File: config.mk
export PLATFORM = asap7
export DESIGN_NAME = duft_ap_master
export DESIGN_NICKNAME = d
export VERILOG_FILES = /design/src/rtl/duft_pkg.sv /design/src/rtl/duft_wait_timer.sv /design/src/rtl/duft_ap_master.sv
export SDC_FILE = /design/constraint.sdc
export NUM_CORES = 1
export LEC_CHECK = 0
export ABC_CLOCK_PERIOD_IN_PS = 880
export BUFFER_PORTS_ARGS = -buffer_cell BUFx4_ASAP7_75t_R
export CAP_MARGIN = 20
export CELL_PAD_IN_SITES_DETAIL_PLACEMENT = 1
export CELL_PAD_IN_SITES_GLOBAL_PLACEMENT = 2
export CORE_MARGIN = 2
export CORE_UTILIZATION = 35
export CORNER = BC
export CTS_BUF_LIST = BUFx2_ASAP7_75t_R
export DETAILED_ROUTE_END_ITERATION = 8
export PLACE_DENSITY_LB_ADDON = 0.05
export SYNTH_ARGS = -nofsm -noshare
export SYNTH_HDL_FRONTEND = slang
export SYNTH_HIERARCHICAL = 1
export SYNTH_MINIMUM_KEEP_SIZE = 0
export SYNTH_SLANG_ARGS = --single-unit
File: constraint.sdc
# times in ps, capacitances in fF
create_clock -name clk -period 880 [get_ports clk]
set_clock_uncertainty 10 [all_clocks]
set_input_delay 176 -clock clk [delete_from_list [all_inputs] [get_ports clk]]
set_output_delay 176 -clock clk [all_outputs]
set_load 1 [all_outputs]
File: src/rtl/duft_pkg.sv
// Shared definitions for the DUFT access path: FSM state encoding, the
// idle address value, the DUFT register map and the opcode values.
package duft_pkg;

  typedef enum logic [2:0] {
    S_IDLE      = 3'd0,
    S_WAIT_IDLE = 3'd1,
    S_START     = 3'd2,
    S_WAIT_DONE = 3'd3,
    S_RESP      = 3'd4
  } duft_state_t;

  // Address presented to the DUFT whenever no access is in flight.
  localparam logic [31:0] DUFT_INVALID_ADDR = 32'hFFFF_FFFF;

  // Read data returned with an aborted (timed-out) access.
  localparam logic [31:0] DUFT_ABORT_RDATA  = 32'hFFFF_FFFF;

  // DUFT register map.
  localparam logic [31:0] DUFT_ADDR_OPCODE   = 32'h0000_0000;
  localparam logic [31:0] DUFT_ADDR_STATE    = 32'h0000_0001;
  localparam logic [31:0] DUFT_ADDR_CONFIG   = 32'h0000_0002;
  localparam logic [31:0] DUFT_ADDR_DUT_IN   = 32'h0000_0010;
  localparam logic [31:0] DUFT_ADDR_DUT_OUT  = 32'h0000_0018;
  localparam logic [31:0] DUFT_ADDR_DFT_OUT  = 32'h0000_0020;
  localparam logic [31:0] DUFT_ADDR_TEST_IN  = 32'hFF00_0000;
  localparam logic [31:0] DUFT_ADDR_TEST_OUT = 32'hFF00_0001;

  // Opcodes written to the OPCODE register.
  localparam logic [31:0] DUFT_OP_INPUT = 32'h0000_0001;
  localparam logic [31:0] DUFT_OP_RUN   = 32'h0000_0002;
  localparam logic [31:0] DUFT_OP_ENDR  = 32'h0000_0003;

  // States in which the master is waiting on the DUFT and the timer runs.
  function automatic logic is_wait_state(input duft_state_t s);
    return (s == S_WAIT_IDLE) || (s == S_WAIT_DONE);
  endfunction

endpackage

File: src/rtl/duft_wait_timer.sv
// Wait-state watchdog: counts cycles spent in the current state and flags
// the cycle that would exceed TIMEOUT cycles of waiting.
module duft_wait_timer #(
  parameter int TIMEOUT = 200
) (
  input  logic clk,
  input  logic rst,
  input  logic clear,
  input  logic enable,
  output logic expired
);

  localparam logic [15:0] LIMIT = 16'(TIMEOUT - 1);

  logic [15:0] count;

  // Cycle counter: restarts on every state entry, saturates instead of wrapping.
  always_ff @(posedge clk) begin
    if (rst || clear) begin
      count <= '0;
    end else if (enable && (count != 16'hFFFF)) begin
      count <= count + 16'd1;
    end
  end

  // The count equals the number of cycles already spent in this state, so
  // LIMIT marks the last permitted waiting cycle.
  assign expired = enable && (count == LIMIT);

endmodule

File: src/rtl/duft_ap_master.sv
// Command/response master that sequences one DUFT access at a time over
// an ap_ctrl_chain handshake, with a watchdog on every wait state.
module duft_ap_master
  import duft_pkg::*;
#(
  parameter int          TIMEOUT      = 200,
  parameter logic [31:0] INVALID_ADDR = DUFT_INVALID_ADDR
) (
  input  logic        clk,
  input  logic        ap_rst,
  // upstream command channel
  input  logic        cmd_val,
  output logic        cmd_rdy,
  input  logic        cmd_rd_wr,
  input  logic [31:0] cmd_addr,
  input  logic [31:0] cmd_wdata,
  // upstream response channel
  output logic        rsp_val,
  input  logic        rsp_rdy,
  output logic [31:0] rsp_rdata,
  output logic        rsp_err,
  // DUFT side
  output logic [31:0] addr,
  output logic [31:0] wr_data,
  output logic        rd_wr,
  output logic        ap_start,
  output logic        ap_continue,
  output logic        ap_ce,
  input  logic        ap_idle,
  input  logic        ap_ready,
  input  logic        ap_done,
  input  logic [31:0] ap_return,
  input  logic        ce_en
);

  duft_state_t state_q;
  duft_state_t state_nxt;

  logic timer_clear;
  logic timer_en;
  logic timer_expired;

  // ap_ready carries no sequencing meaning here; completion is taken from ap_done.
  logic ap_ready_unused;
  assign ap_ready_unused = ap_ready;

  assign timer_clear = (state_nxt != state_q);
  assign timer_en    = is_wait_state(state_q);

  duft_wait_timer #(
    .TIMEOUT (TIMEOUT)
  ) u_wait_timer (
    .clk     (clk),
    .rst     (ap_rst),
    .clear   (timer_clear),
    .enable  (timer_en),
    .expired (timer_expired)
  );

  // State register.
  always_ff @(posedge clk) begin
    if (ap_rst) begin
      state_q <= S_IDLE;
    end else begin
      state_q <= state_nxt;
    end
  end

  // Next-state decode; a live ap_idle/ap_done wins over a simultaneous timeout.
  always_comb begin
    state_nxt = state_q;
    case (state_q)
      S_IDLE: begin
        if (cmd_val) state_nxt = S_WAIT_IDLE;
      end
      S_WAIT_IDLE: begin
        if (ap_idle)            state_nxt = S_START;
        else if (timer_expired) state_nxt = S_RESP;
      end
      S_START: begin
        state_nxt = S_WAIT_DONE;
      end
      S_WAIT_DONE: begin
        if (ap_done)            state_nxt = S_RESP;
        else if (timer_expired) state_nxt = S_RESP;
      end
      S_RESP: begin
        if (rsp_rdy) state_nxt = S_IDLE;
      end
      default: state_nxt = S_IDLE;
    endcase
  end

  // State-decoded handshake outputs; cmd_rdy depends only on state and reset.
  always_comb begin
    cmd_rdy  = (state_q == S_IDLE) && !ap_rst;
    rsp_val  = (state_q == S_RESP);
    ap_start = (state_q == S_START) || (state_q == S_WAIT_DONE);
  end

  // Access registers: command capture, result capture and the continue pulse.
  always_ff @(posedge clk) begin
    if (ap_rst) begin
      addr        <= INVALID_ADDR;
      wr_data     <= '0;
      rd_wr       <= 1'b1;
      rsp_rdata   <= '0;
      rsp_err     <= 1'b0;
      ap_continue <= 1'b0;
    end else begin
      ap_continue <= 1'b0;
      case (state_q)
        S_IDLE: begin
          if (cmd_val) begin
            addr    <= cmd_addr;
            rd_wr   <= cmd_rd_wr;
            wr_data <= cmd_wdata;
          end
        end
        S_WAIT_IDLE: begin
          if (!ap_idle && timer_expired) begin
            rsp_err   <= 1'b1;
            rsp_rdata <= DUFT_ABORT_RDATA;
          end
        end
        S_WAIT_DONE: begin
          if (ap_done) begin
            rsp_err     <= 1'b0;
            rsp_rdata   <= rd_wr ? ap_return : 32'h0;
            ap_continue <= 1'b1;
          end else if (timer_expired) begin
            rsp_err   <= 1'b1;
            rsp_rdata <= DUFT_ABORT_RDATA;
          end
        end
        S_RESP: begin
          if (rsp_rdy) begin
            addr  <= INVALID_ADDR;
            rd_wr <= 1'b1;
          end
        end
        default: ;
      endcase
    end
  end

  // Clock-enable follows ce_en one cycle later, regardless of FSM state.
  always_ff @(posedge clk) begin
    if (ap_rst) begin
      ap_ce <= 1'b0;
    end else begin
      ap_ce <= ce_en;
    end
  end

endmodule

File: asap7_excerpts/config.mk
# Excerpt of asap7/config.mk
# A value set with ?= is a default, which the design's own settings replace.
export DONT_USE_CELLS          = *x1p*_ASAP7* *xp*_ASAP7*
export DONT_USE_CELLS          += SDF* ICG*
export MIN_ROUTING_LAYER       ?= M2
export MIN_CLK_ROUTING_LAYER   ?= M4
export MAX_ROUTING_LAYER       ?= M7
File: asap7_excerpts/tech.lef
# Excerpt of asap7/lef/asap7_tech_1x_201209.lef
LAYER M1
  TYPE ROUTING ;
  DIRECTION VERTICAL ;
  PITCH 0.036 ;
  WIDTH 0.018 ;
END M1
LAYER M2
  TYPE ROUTING ;
  DIRECTION HORIZONTAL ;
  WIDTH 0.018 ;
  PITCH 0.045 0.036 ;
END M2
LAYER M3
  TYPE ROUTING ;
  DIRECTION VERTICAL ;
  PITCH 0.036 ;
  WIDTH 0.018 ;
END M3
LAYER M4
  TYPE ROUTING ;
  DIRECTION HORIZONTAL ;
  PITCH 0.048 ;
  WIDTH 0.024 ;
END M4
LAYER M5
  TYPE ROUTING ;
  DIRECTION VERTICAL ;
  PITCH 0.048 ;
  WIDTH 0.024 ;
END M5
LAYER M6
  TYPE ROUTING ;
  DIRECTION HORIZONTAL ;
  PITCH 0.064 ;
  WIDTH 0.032 ;
END M6
LAYER M7
  TYPE ROUTING ;
  DIRECTION VERTICAL ;
  PITCH 0.064 ;
  WIDTH 0.032 ;
  TYPE ROUTING ;
  DIRECTION VERTICAL ;
END M7
# Excerpt of asap7/lef/asap7sc7p5t_28_R_1x_220121a.lef
SITE asap7sc7p5t
  CLASS CORE ;
  SIZE 0.054 BY 0.270 ;
END asap7sc7p5t
File: asap7_excerpts/setRC.tcl
# Excerpt of asap7/setRC.tcl
# Resistance in kohm and capacitance in fF, per um of wire. Final timing uses extracted values instead.
set_layer_rc -layer M2 -resistance 4.62311E-02 -capacitance 1.84542E-01
set_layer_rc -layer M3 -resistance 3.63251E-02 -capacitance 1.53955E-01
set_layer_rc -layer M4 -resistance 2.03083E-02 -capacitance 1.89434E-01
set_layer_rc -layer M5 -resistance 1.93005E-02 -capacitance 1.71593E-01
set_layer_rc -layer M6 -resistance 1.18619E-02 -capacitance 1.76146E-01
set_layer_rc -layer M7 -resistance 1.25311E-02 -capacitance 1.47030E-01
set_wire_rc -signal -resistance 3.23151E-02 -capacitance 1.73323E-01
set_wire_rc -clock -resistance 5.13971E-02 -capacitance 1.44549E-01
File: asap7_excerpts/cells.lib
/* Parts of the Liberty data used for synthesis and timing (excerpt, values as in the source).
   Cells: for some kinds of gate, the type with the most total area after synthesis of the first
   run. It also covers part of the worst setup path after synthesis of the first run. Some of that
   path's arcs have their delay table, with only the index points near the path's slews and loads.
   Further tables are examples, with their first few index points only. Units and nominal
   conditions, the same in each file, are given once. Other cells, attributes and tables are
   omitted. */
/* asap7/lib/NLDM/asap7sc7p5t_AO_RVT_FF_nldm_211120.lib.gz */
library (asap7sc7p5t_AO_RVT_FF_nldm_211120) {
  delay_model : table_lookup;
  capacitive_load_unit (1,ff);
  leakage_power_unit : "1pW";
  time_unit : "1ps";
  voltage_unit : "1V";
  nom_temperature : 0;
  nom_voltage : 0.77;
  operating_conditions (PVT_0P77V_0C) {
    process : 1;
    temperature : 0;
    voltage : 0.77;
  }
  cell (AOI221x1_ASAP7_75t_R) {
    area : 0.20412;
    leakage_power () {
      value : 61.2019;
    }
    pin (Y) {
      direction : output;
      function : "(!A1 * !B1 * !C) + (!A1 * !B2 * !C) + (!A2 * !B1 * !C) + (!A2 * !B2 * !C)";
    }
    pin (A1) {
      direction : input;
      capacitance : 0.975663;
      rise_capacitance : 0.958602;
      fall_capacitance : 0.975663;
    }
    pin (A2) {
      direction : input;
      capacitance : 0.929709;
      rise_capacitance : 0.919729;
      fall_capacitance : 0.929709;
    }
    pin (B1) {
      direction : input;
      capacitance : 0.978058;
      rise_capacitance : 0.962469;
      fall_capacitance : 0.978058;
    }
    pin (B2) {
      direction : input;
      capacitance : 0.937198;
      rise_capacitance : 0.927948;
      fall_capacitance : 0.937198;
    }
    pin (C) {
      direction : input;
      capacitance : 0.953341;
      rise_capacitance : 0.953341;
      fall_capacitance : 0.952166;
    }
  }
}
/* asap7/lib/NLDM/asap7sc7p5t_INVBUF_RVT_FF_nldm_220122.lib.gz */
library (asap7sc7p5t_INVBUF_RVT_FF_nldm_211120) {
  lu_table_template (delay_template_7x7_x1) {
    variable_1 : input_net_transition;
    variable_2 : total_output_net_capacitance;
  }
  cell (BUFx2_ASAP7_75t_R) {
    area : 0.0729;
    pin (Y) {
      direction : output;
      function : "A";
      timing () {
        related_pin : "A";
        timing_sense : positive_unate;
        timing_type : combinational;
        cell_rise (delay_template_7x7_x1) {
          index_1 ("20, 40");
          index_2 ("2.88, 5.76");
          values ( \
            "19.4002, 23.4934", \
            "23.184, 27.2907" \
          );
        }
        cell_fall (delay_template_7x7_x1) {
          index_1 ("5, 10, 20");
          index_2 ("1.44, 2.88, 5.76, 11.52");
          values ( \
            "13.3951, 15.6055, 19.421, 26.363", \
            "15.033, 17.2451, 21.0313, 27.9712", \
            "18.1586, 20.3794, 24.1683, 31.066" \
          );
        }
      }
    }
    pin (A) {
      direction : input;
      capacitance : 0.577042;
      rise_capacitance : 0.577042;
      fall_capacitance : 0.576706;
    }
  }
  cell (INVx1_ASAP7_75t_R) {
    area : 0.04374;
    pin (Y) {
      direction : output;
      function : "!A";
      timing () {
        related_pin : "A";
        timing_sense : negative_unate;
        timing_type : combinational;
        cell_rise (delay_template_7x7_x1) {
          index_1 ("10, 20, 40");
          index_2 ("2.88, 5.76");
          values ( \
            "12.5882, 20.1878", \
            "16.0743, 23.6779", \
            "21.4407, 30.6086" \
          );
        }
      }
    }
    pin (A) {
      direction : input;
      capacitance : 0.683716;
      rise_capacitance : 0.683678;
      fall_capacitance : 0.683716;
    }
  }
}
/* asap7/lib/NLDM/asap7sc7p5t_SIMPLE_RVT_FF_nldm_211120.lib.gz */
library (asap7sc7p5t_SIMPLE_RVT_FF_nldm_250407) {
  lu_table_template (delay_template_7x7) {
    variable_1 : input_net_transition;
    variable_2 : total_output_net_capacitance;
  }
  cell (AND3x1_ASAP7_75t_R) {
    area : 0.08748;
    pin (Y) {
      direction : output;
      function : "(A * B * C)";
      timing () {
        related_pin : "B";
        timing_sense : positive_unate;
        timing_type : combinational;
        cell_rise (delay_template_7x7) {
          index_1 ("10, 20");
          index_2 ("0.72, 1.44, 2.88");
          values ( \
            "17.7186, 20.3156, 24.7689", \
            "19.5793, 22.1907, 26.653" \
          );
        }
      }
    }
    pin (A) {
      direction : input;
      capacitance : 0.653322;
      rise_capacitance : 0.652422;
      fall_capacitance : 0.653322;
    }
    pin (B) {
      direction : input;
      capacitance : 0.612447;
      rise_capacitance : 0.612447;
      fall_capacitance : 0.601276;
    }
    pin (C) {
      direction : input;
      capacitance : 0.645417;
      rise_capacitance : 0.645417;
      fall_capacitance : 0.633478;
    }
  }
  cell (NAND2x1_ASAP7_75t_R) {
    area : 0.08748;
    cell_leakage_power : 73.0228;
    leakage_power () {
      value : 73.0228;
    }
    pin (Y) {
      direction : output;
      function : "(!A) + (!B)";
    }
    pin (A) {
      direction : input;
      capacitance : 1.07898;
      rise_capacitance : 1.07898;
      fall_capacitance : 1.04531;
    }
    pin (B) {
      direction : input;
      capacitance : 1.08055;
      rise_capacitance : 1.07894;
      fall_capacitance : 1.08055;
    }
  }
}
/* asap7/lib/NLDM/asap7sc7p5t_SEQ_RVT_FF_nldm_220123.lib */
library (asap7sc7p5t_SEQ_RVT_FF_nldm_220123) {
  power_lut_template (passive_power_template_7x1) {
    variable_1 : input_transition_time;
  }
  cell (DFFHQNx1_ASAP7_75t_R) {
    area : 0.2916;
    leakage_power () {
      value : 150.698;
    }
    pin (QN) {
      direction : output;
      function : "IQN";
    }
    pin (CLK) {
      direction : input;
      capacitance : 0.52201;
      rise_capacitance : 0.517449;
      fall_capacitance : 0.52201;
      internal_power () {
        when : "(!D * !QN)";
        fall_power (passive_power_template_7x1) {
          index_1 ("5, 10, 20");
          values ( \
            "0.729938, 0.724046, 0.718802" \
          );
        }
      }
    }
    pin (D) {
      direction : input;
      capacitance : 0.62135;
      rise_capacitance : 0.62135;
      fall_capacitance : 0.619256;
    }
    ff (IQN,IQNN) {
      clocked_on : "CLK";
      next_state : "!D";
    }
  }
}
# Use of the excerpt's cells after synthesis of the first run
# synth_cell_usage
lib_cell	count	area_um2
DFFHQNx1	119	34.700
AOI221x1	32	6.532
NAND2x1	71	6.211
INVx1	106	4.636
BUFx2	21	1.531
AND3x1	10	0.875
types not in the excerpt (31)	235	24.640
all cells	594	79.126

# Worst setup path after synthesis of the first run, arc by arc
# No wires, ideal clock.
# synth_launch
kind	input to output
input_arrival_ps	176.0
# synth_path_arcs
lib_cell	pins	edges	in_slew_ps	load_cap_fF	arc_delay_ps	out_arrival_ps
BUFx2	A to Y	fall to fall	0.0	3.57	14.9	190.9
INVx1	A to Y	fall to rise	12.0	4.41	17.4	208.2
BUFx2	A to Y	rise to rise	28.4	5.04	24.1	232.3
AND3x1	B to Y	rise to rise	18.3	1.00	20.3	252.6
# synth_path_end
arrival_ps	252.6
required_time_ps	694.0
slack_ps	441.4

==> impl_metrics.ini, run 1 <==
[outcome]
outcome = finished clean

[setup_path]
crit_slowest_cell = INVx1
critPathLaunchType = input port
cpMostUsedCell = BUFx4
r2r_slack_ps = 512
end_kind = primary output
crit_type = input port to primary output
crit_path_max_incr_delay_ps = 97
critPathLaunch = ap_rst
crit_fanout = 71
ff2ff_path_depth = 13
required_ps = 694
r2r-start = state_q[0]$_SDFF_PP0_
arrival_ps = 367
crit_chain = BUFx4, INVx1, AND3x1, BUFx4
critPathTopFamily = buffers and inverters
crit_buf_inv = 3
r2r_end = u_wait_timer/count[5]$_SDFFE_PP0P_

[synthesis]
synthesis.area_per_instance_um2 = 0.1332
yosysWarnings = 33
syn_area_um2 = 79.13
ys_types = 37
ys_seq_area_frac = 0.4385
async_flop_share = 0
synth_nets = 699
ys.flop_type = DFFHQNx1
synth_seq_cells = 119
synth_cells = 594

[timing]
fin_setup_tns_ps = 0
grt_setup_unrepaired = no
finalSetupViolations = 0
fin_crit_ps = 552.7
finalMaxSlewViolations = 0
max_slew_margin = 0.3555
fin_ws_ps = 327.3
fin_crit_sh = 0.6281
hold_violations = 0
max_freq_ghz = 1.809
worst_pin_slew_ps = 206.2

[floorplanning]
die_area_um2 = 362.3
start_util = 0.3562
ios = 208
core-area_um2 = 222.1
fp.dieW_um = 19.04
die_h_um = 19.04
rows = 55

[hold_path]
min_from = rsp_err$_SDFFE_PP0P_
min_path_type = flip-flop to flip-flop
min_path_cells = 1
holdPathEnd = rsp_err$_SDFFE_PP0P_

[placement]
place_area_um2 = 99.01
post-place-ws_ps = 307.2
gp_congestion = 0.5291
port-buffer-count = 206
dpl.hpwl_mm = 1.577

[finish]
fin_nets = 885
design_area_um2 = 101.2
drive_gt1_frac = 0.4351
final_core_util = 0.4558
syn_to_final_growth_pct = 27.95
num_antenna_cells = 0

[route]
postRouteWirelength_mm = 2.122
dr.pass1.iters = 4
via_per_inst = 6.393
drc = 0
wl_per_cell_um = 2.350
dr.first_iter.drc_count = 87
via_count = 5773
ant_nets = 0

[global_routing]
grt.overflow.total = 0
grt_max_degree = 72
grt_pass1_wl_mm = 3.217
grt_pass1_vias = 5838
grt_usage = 0.07004

[clock_tree]
clk_path_buf_depth = 2
numCtsBuffers = 17
clk_latency_ps = 58
htreeDepth = 4
postCtsSetupRepairBufs = 0
ctsResizeCount = 0
clk_pin_slew_worst_paths_ps = 22
cts_hold_buf = 0
cts_root_buffer = BUFx2
cts_tree = built
cts_sinks = 119

[run]
max_cap_violations = 0

[power]
p_leak_nw = 64.79
power.density_nw_per_um2 = 4303
vdd_drop_max_v = 0.001039
-- per-layer routing --
layer | GRT usage | up-vias | routed length, um
M2 | 0.1444 | 2996 | 807
M5 | 0.04638 | 4 | 221
M1 | - | 2326 | -
M6 | 0 | 0 | 0
M7 | 0 | - | 0
M4 | 0.04106 | 132 | 223
M3 | 0.1178 | 315 | 869
-- synthesized netlist by cell type (all sizes together) (3+ instances only) --
library cell	number	area, um2
XOR2	6	0.9623
AND4	3	0.3062
NAND2	73	6.503
AOI21	5	0.5832
AND2	13	1.254
INV	109	4.841
AND3	11	0.9769
AO21	72	6.313
OA211	33	3.849
OR4	10	1.064
OAI21	5	0.5832
DFFHQN	119	34.70
OR3	11	1.006
BUF	43	4.884
NOR2	5	0.4374
AOI221	32	6.532
OR2	35	3.091
-- cell usage in the layout (no fill, tap or decap), types with 2 or more instances in the layout --
| cell | n |
|---|---|
| XOR2x2 | 6 |
| OR5x1 | 2 |
| OR4x2 | 3 |
| AOI21x1 | 5 |
| AND2x2 | 11 |
| BUFx3 | 2 |
| AND2x4 | 2 |
| INVx2 | 9 |
| OA211x2 | 33 |
| AND3x1 | 10 |
| INVx1 | 106 |
| NAND2x1 | 71 |
| DFFHQNx1 | 119 |
| OR3x1 | 7 |
| NOR2x1 | 5 |
| BUFx2 | 20 |
| AO21x1 | 71 |
| AND4x1 | 3 |
| OR3x2 | 4 |
| AOI211x1 | 2 |
| NAND2x2 | 2 |
| OR2x2 | 34 |
| OAI21x1 | 5 |
| INVx3 | 5 |
| AOI221x1 | 32 |
| OR4x1 | 7 |
| BUFx4 | 206 |
-- power breakdown --
part / total (mW) / internal [mW] / switching (mW)
logic: 0.0962 / 0.0558 / 0.0403
registers: 0.225 / 0.218 / 0.00711
clock network: 0.114 / 0.0352 / 0.0790
total: 0.436 / 0.309 / 0.126
-- cell families (layout without fill, tap and decap cells) --
family / Yosys count / in the layout / synth area share
AO/OA/AOI/OAI: 153 / 153 / 0.2370
XOR/XNOR: 6 / 6 / 0.01216
buffers and inverters: 152 / 351 / 0.1229
flip-flops: 119 / 119 / 0.4385
AND/OR/NAND/NOR: 164 / 164 / 0.1894
-- stage by stage --
stage	std cells	power, mW	hold slack [ps]
3_5_place_dp	871	0.3304	30.90
2_1_floorplan	594	0.2941	28.85
4_1_cts	903	0.4399	31.54
6_report	903	0.4356	31.60
5_1_grt	903	0.4516	33.99
3_3_place_gp	869	0.3293	30.72
-- worst max-delay path by stage --
stage | end | slack (ps) | depth (start not counted)
floorplan | cmd_rdy | 441 | 4
global placement | cmd_rdy | 306 | 4
detailed placement | cmd_rdy | 307 | 4
CTS | cmd_rdy | 308 | 4
global route | cmd_rdy | 312 | 4
finish | cmd_rdy | 327 | 4
-- flip-flops by register name (all words and copies together), names as in the netlist --
signal and count:
addr 32, rsp_rdata 32, wr_data 32, u_wait_timer/count 16, state_q 3, ap_ce 1
ap_continue 1, rd_wr 1, rsp_err 1
-- cell type report --
class	count	area, um2
sequential	119	34.70
fill	1483	120.9
clock inverter	12	0.7727
inverter	109	4.841
clock buffer	20	1.458
tap	110	3.208
multi-input combinational	323	34.72
timing repair buffer	210	21.55
-- worst register-to-register path, stage delays in order, from the launching register on --
cell and delay (ps):
DFFHQNx1 61, INVx3 16, AND2x4 19, INVx1 17, OR4x1 33, INVx1 8
AND5x1 30, AND3x1 30, AO22x2 24, OA211x2 21, OR3x1 17, NOR2x1 38
NAND2x1 35, AOI21x1 9
No activity file was read; power rests on OpenSTA's default activity.
==> run 2, diff against run 1 <==
--- a/config.mk
+++ b/config.mk
@@ -5,13 +5,13 @@
 export SDC_FILE = /design/constraint.sdc
 export NUM_CORES = 1
 export LEC_CHECK = 0
-export ABC_CLOCK_PERIOD_IN_PS = 880
+export ABC_CLOCK_PERIOD_IN_PS = 580
 export BUFFER_PORTS_ARGS = -buffer_cell BUFx4_ASAP7_75t_R
 export CAP_MARGIN = 20
 export CELL_PAD_IN_SITES_DETAIL_PLACEMENT = 1
 export CELL_PAD_IN_SITES_GLOBAL_PLACEMENT = 2
 export CORE_MARGIN = 2
-export CORE_UTILIZATION = 35
+export CORE_UTILIZATION = 33
 export CORNER = BC
 export CTS_BUF_LIST = BUFx2_ASAP7_75t_R
 export DETAILED_ROUTE_END_ITERATION = 8
==> constraint.sdc (replaced) <==
# times in ps, capacitances in fF
create_clock -name clk -period 580 [get_ports clk]
set_clock_uncertainty 10 [all_clocks]
set_input_delay 116 -clock clk [delete_from_list [all_inputs] [get_ports clk]]
set_output_delay 116 -clock clk [all_outputs]
set_load 1 [all_outputs]
==> run 2 against run 1 <==
Non-clock buffer count is 1 higher. Via count grew 0.42%. Power increased by 54%. Largest power group unchanged. Die area up 4.8%. Combinational power rose by 54%. Register-to-register slack got worse by 300 ps. Cell area increased by 0.40%. Hold slack got worse by 0.17 ps. Clock power increased by 59%.
==> impl_metrics.ini, run 2 (synthesized netlist as in run 1, its figures left out) <==
[finish]
final_common_cell = BUFx4
num_antenna_cells = 0
fin_nets = 886
top_regs = addr: 32 flops, rsp_rdata: 32 flops, wr_data: 32 flops
syn_to_final_growth_pct = 28.47
fin_cells = 906
drive_gt1_frac = 0.4358
final_cell_mix = BUFx4, DFFHQNx1, INVx1, NAND2x1, AO21x1

[timing]
finalMaxSlewViolations = 0
finalSetupViolations = 0
hold_violations = 0
worst_pin_slew_ps = 230.5
max_freq_ghz = 2.728
fin_setup_tns_ps = 0
fin_crit_sh = 0.6319
max_slew_margin = 0.2797
fin_crit_ps = 366.5
grt_setup_unrepaired = no

[power]
power.density_nw_per_um2 = 6595
power.total_mw = 0.6704
vdd_drop_max_v = 0.001624
power.switching_mw = 0.2001
comb_power_share = 0.220
clock_power_share = 0.270
netSwitchingFraction = 0.2984
p_leak_nw = 65.24
seq_power_share = 0.510
p_int_mw = 0.4703

[placement]
gp_congestion = 0.5331
port-buffer-count = 206
placed_cells = 874
dpl.hpwl_mm = 1.581

[setup_path]
cpMostUsedCell = AND2x2
crit_buf_inv = 1
crit_chain = AND2x2, AND2x2, BUFx4
crit_slowest_cell = DFFHQNx1
critPathTopFamily = simple AND/OR/NAND/NOR gates
arrival_ps = 241
required_ps = 454
end_kind = primary output
crit_type = flip-flop to primary output
crit_fanout = 35
critPathLaunchType = flip-flop
crit_path_max_incr_delay_ps = 70

[clock_tree]
numCtsBuffers = 17
postCtsSetupRepairBufs = 0
ctsResizeCount = 0
clk_latency_ps = 58
clk_pin_slew_worst_paths_ps = 25
clk_path_buf_depth = 2
cts_sinks = 119
cts_root_buffer = BUFx2
htreeDepth = 4
cts_hold_buf = 0
cts_tree = built

[floorplanning]
rows = 56
ios = 208
core-area_um2 = 232.7
die_h_um = 19.48
die_area_um2 = 379.6
fp.dieW_um = 19.48
start_util = 0.3400

[global_routing]
grt.overflow.total = 0
grt_usage = 0.06745
grt_max_degree = 72
grt_pass1_wl_mm = 3.251
grt_pass1_vias = 5812

[hold_path]
min_path_type = flip-flop to flip-flop

[route]
postRouteWirelength_mm = 2.145
dr.first_iter.drc_count = 83
wl_per_cell_um = 2.368
via_count = 5797
dr.pass1.iters = 4
drc = 0
ant_nets = 0
via_per_inst = 6.398

[run]
max_cap_violations = 0

[outcome]
outcome = finished clean
==> run 2: worst paths after layout <==
| path | from | endpoint | slack [ps] | cells past startpoint |
|---|---|---|---|---|
| setup / recovery | state_q[1]$_SDFF_PP0_ | rsp_val | 213 | 3 |
| hold / removal | u_wait_timer/count[5]$_SDFFE_PP0P_ | u_wait_timer/count[5]$_SDFFE_PP0P_ | 31 | 1 |
| setup reg to reg | state_q[0]$_SDFF_PP0_ | u_wait_timer/count[5]$_SDFFE_PP0P_ | 215 | 13 |
| hold reg to reg | u_wait_timer/count[5]$_SDFFE_PP0P_ | u_wait_timer/count[5]$_SDFFE_PP0P_ | 31 | 1 |
==> run 2: cell type report <==
class / instances / area [um2]
fillers: 1491 / 131.0
multi-input cells: 323 / 34.72
flip-flops and latches: 119 / 34.70
repair buffers: 211 / 21.78
inverters: 109 / 4.841
well taps: 112 / 3.266
clock buffers: 18 / 1.312
clock inverters: 14 / 1.035
==> run 2: routing by layer <==
layer / global-route usage / routed length (um)
M7: 0 / 0
M6: 0 / 0
M5: 0.03785 / 190
M4: 0.04516 / 236
M3: 0.1182 / 911
M2: 0.1341 / 805
==> run 2: per-stage QoR <==
step,setup WS (ps),util,cell area [um2],hold slack [ps]
2_1_floorplan,261.3,-,79.13,28.85
3_3_place_gp,212.2,0.4246,98.81,30.71
3_5_place_dp,209.3,0.4268,99.30,30.61
4_1_cts,212.1,0.4368,101.7,31.55
5_1_grt,200.8,0.4368,101.7,33.14
6_report,213.5,0.4368,101.7,31.42
==> run 2: power groups by stage <==
| stage | registers [mW] | clock network, mW | logic (mW) |
|---|---|---|---|
| 2_1_floorplan | 0.352 | 0 | 0.0943 |
| 3_3_place_gp | 0.354 | 0 | 0.147 |
| 3_5_place_dp | 0.354 | 0 | 0.149 |
| 4_1_cts | 0.342 | 0.186 | 0.150 |
| 5_1_grt | 0.343 | 0.195 | 0.156 |
| 6_report | 0.342 | 0.181 | 0.148 |
==> run 3, diff against run 2 <==
--- a/config.mk
+++ b/config.mk
@@ -5,13 +5,13 @@
 export SDC_FILE = /design/constraint.sdc
 export NUM_CORES = 1
 export LEC_CHECK = 0
-export ABC_CLOCK_PERIOD_IN_PS = 580
+export ABC_CLOCK_PERIOD_IN_PS = 310
 export BUFFER_PORTS_ARGS = -buffer_cell BUFx4_ASAP7_75t_R
 export CAP_MARGIN = 20
 export CELL_PAD_IN_SITES_DETAIL_PLACEMENT = 1
 export CELL_PAD_IN_SITES_GLOBAL_PLACEMENT = 2
 export CORE_MARGIN = 2
-export CORE_UTILIZATION = 33
+export CORE_UTILIZATION = 30
 export CORNER = BC
 export CTS_BUF_LIST = BUFx2_ASAP7_75t_R
 export DETAILED_ROUTE_END_ITERATION = 8
==> constraint.sdc (replaced) <==
# times in ps, capacitances in fF
create_clock -name clk -period 310 [get_ports clk]
set_clock_uncertainty 10 [all_clocks]
set_input_delay 62 -clock clk [delete_from_list [all_inputs] [get_ports clk]]
set_output_delay 62 -clock clk [all_outputs]
set_load 1 [all_outputs]
==> run 3 against run 2 <==
Hold slack got worse by 23 ps. Sequential share of layout area fell by 0.22 points. First-iteration DRC count fell by 6.0%. Sequential power rose by 87%. Register-to-register slack got worse by 210 ps. Critical endpoint is now u_wait_timer/count[5]$_SDFFE_PP0P_.
==> impl_metrics.ini, run 3 (synthesized netlist as in run 1, its figures left out) <==
[setup_path]
cp.depth = 13
required_ps = 357
ff2ff_path_depth = 13
crit_fanout = 15
crit_chain = INVx3, AND2x4, INVx1, OR4x1, INVx1, AND5x1, AND3x2, AO22x2, OA211x2, OR3x1, NOR2x2, NAND2x1, AOI21x1
critPathTopFamily = simple AND/OR/NAND/NOR gates
arrival_ps = 349
crit_buf_inv = 3
critPathLaunchType = flip-flop
crit_type = flip-flop to flip-flop
crit_path_max_incr_delay_ps = 46
end_kind = flip-flop
crit_slowest_cell = DFFHQNx1
cpMostUsedCell = INVx1

[global_routing]
grt_usage = 0.06398
grt_pass1_wl_mm = 3.298
grt.overflow.total = 0
grt_pass1_vias = 5895
grt_max_degree = 70

[route]
ant_nets = 0
drc = 0
via_count = 5881
dr.first_iter.drc_count = 78
wl_per_cell_um = 2.390
postRouteWirelength_mm = 2.199
via_per_inst = 6.392
dr.pass1.iters = 2

[placement]
placed_cells = 889
gp_congestion = 0.5273
post-place-ws_ps = 4.276
port-buffer-count = 206
dpl.hpwl_mm = 1.663

[timing]
finalSetupViolations = 0
finalMaxSlewViolations = 0
worst_pin_slew_ps = 241.3
hold_violations = 0
fin_crit_ps = 301.8
fin_ws_ps = 8.174
max_freq_ghz = 3.313
fin_setup_tns_ps = 0
max_slew_margin = 0.2460
fin_crit_sh = 0.9736
grt_setup_unrepaired = no

[power]
seq_power_share = 0.515
power.density_nw_per_um2 = 12100
p_int_mw = 0.8770
netSwitchingFraction = 0.2918
p_leak_nw = 65.89
vdd_drop_max_v = 0.002858
comb_power_share = 0.224
power.switching_mw = 0.3614
clock_power_share = 0.261

[finish]
final_cell_mix = BUFx4, DFFHQNx1, INVx1, NAND2x1, AO21x1
fin_cells = 920
syn_to_final_growth_pct = 29.32
final_common_cell = BUFx4
fin_nets = 895
drive_gt1_frac = 0.4439
top_regs = addr: 32 flops, rsp_rdata: 32 flops, wr_data: 32 flops
num_antenna_cells = 0

[clock_tree]
cts_root_buffer = BUFx2
clk_latency_ps = 59
cts_sinks = 119
postCtsSetupRepairBufs = 0
clk_path_buf_depth = 2
cts_hold_buf = 0
numCtsBuffers = 17
htreeDepth = 4
clk_pin_slew_worst_paths_ps = 25
ctsResizeCount = 0
cts_tree = built

[floorplanning]
rows = 59
ios = 208
start_util = 0.3076
die_h_um = 20.24
core-area_um2 = 257.2
die_area_um2 = 409.7
fp.dieW_um = 20.24

[hold_path]
min_path_cells = 2
min_path_type = input port to flip-flop

[run]
max_cap_violations = 0

[outcome]
outcome = finished clean
run 3: worst register-to-register path, stage by stage (launching register included):
cell      delay [ps]
DFFHQNx1          46
INVx3             11
AND2x4            17
INVx1              9
OR4x1             30
INVx1              8
AND5x1            30
AND3x2            27
AO22x2            19
OA211x2           19
OR3x1             19
NOR2x2            25
NAND2x1           25
AOI21x1            8
run 3: per-stage QoR:
step	hold slack, ps	power [mW]	cell area, um2	util
after floorplan	28.85	0.8355	79.21	-
after global placement	30.35	0.9399	100.1	0.3893
after detailed placement	31.01	0.9419	100.1	0.3893
after CTS	4.802	1.254	102.3	0.3978
after global routing	1.224	1.285	102.3	0.3978
final	8.178	1.239	102.3	0.3978
run 3: path summary, 6_finish.rpt:
| check | to | from | slack (ps) |
|---|---|---|---|
| worst min register to register | rsp_err$_SDFFE_PP0P_ | rsp_err$_SDFFE_PP0P_ | 32 |
| worst max register to register | u_wait_timer/count[5]$_SDFFE_PP0P_ | state_q[0]$_SDFF_PP0_ | 8 |
| worst max-delay path | u_wait_timer/count[5]$_SDFFE_PP0P_ | state_q[0]$_SDFF_PP0_ | 8 |
| worst min-delay path | ap_ce$_SDFF_PP0_ | ce_en | 8 |
run 3: cell type report:
| type | instances | area [um2] |
|---|---|---|
| Clock inverter | 12 | 0.8019 |
| Inverter | 109 | 4.841 |
| Multi-Input combinational cell | 323 | 34.79 |
| Tap cell | 118 | 3.441 |
| Timing Repair Buffer | 220 | 22.37 |
| Sequential cell | 119 | 34.70 |
| Clock buffer | 19 | 1.385 |
| Fill cell | 1572 | 154.9 |
run 3: per-layer routing:
metal,up-vias,GRT usage,wire length (um)
M7,-,0,0
M6,0,0,0
M5,0,0.03725,196
M4,134,0.04073,236
M3,297,0.1146,938
M2,3105,0.1250,828
M1,2345,-,-
run 3: power groups by stage:
stage / clock network (mW) / logic, mW / registers (mW)
3_5_place_dp: 0 / 0.281 / 0.661
3_3_place_gp: 0 / 0.279 / 0.661
6_report: 0.323 / 0.278 / 0.638
4_1_cts: 0.334 / 0.282 / 0.638
5_1_grt: 0.352 / 0.293 / 0.640
2_1_floorplan: 0 / 0.177 / 0.658
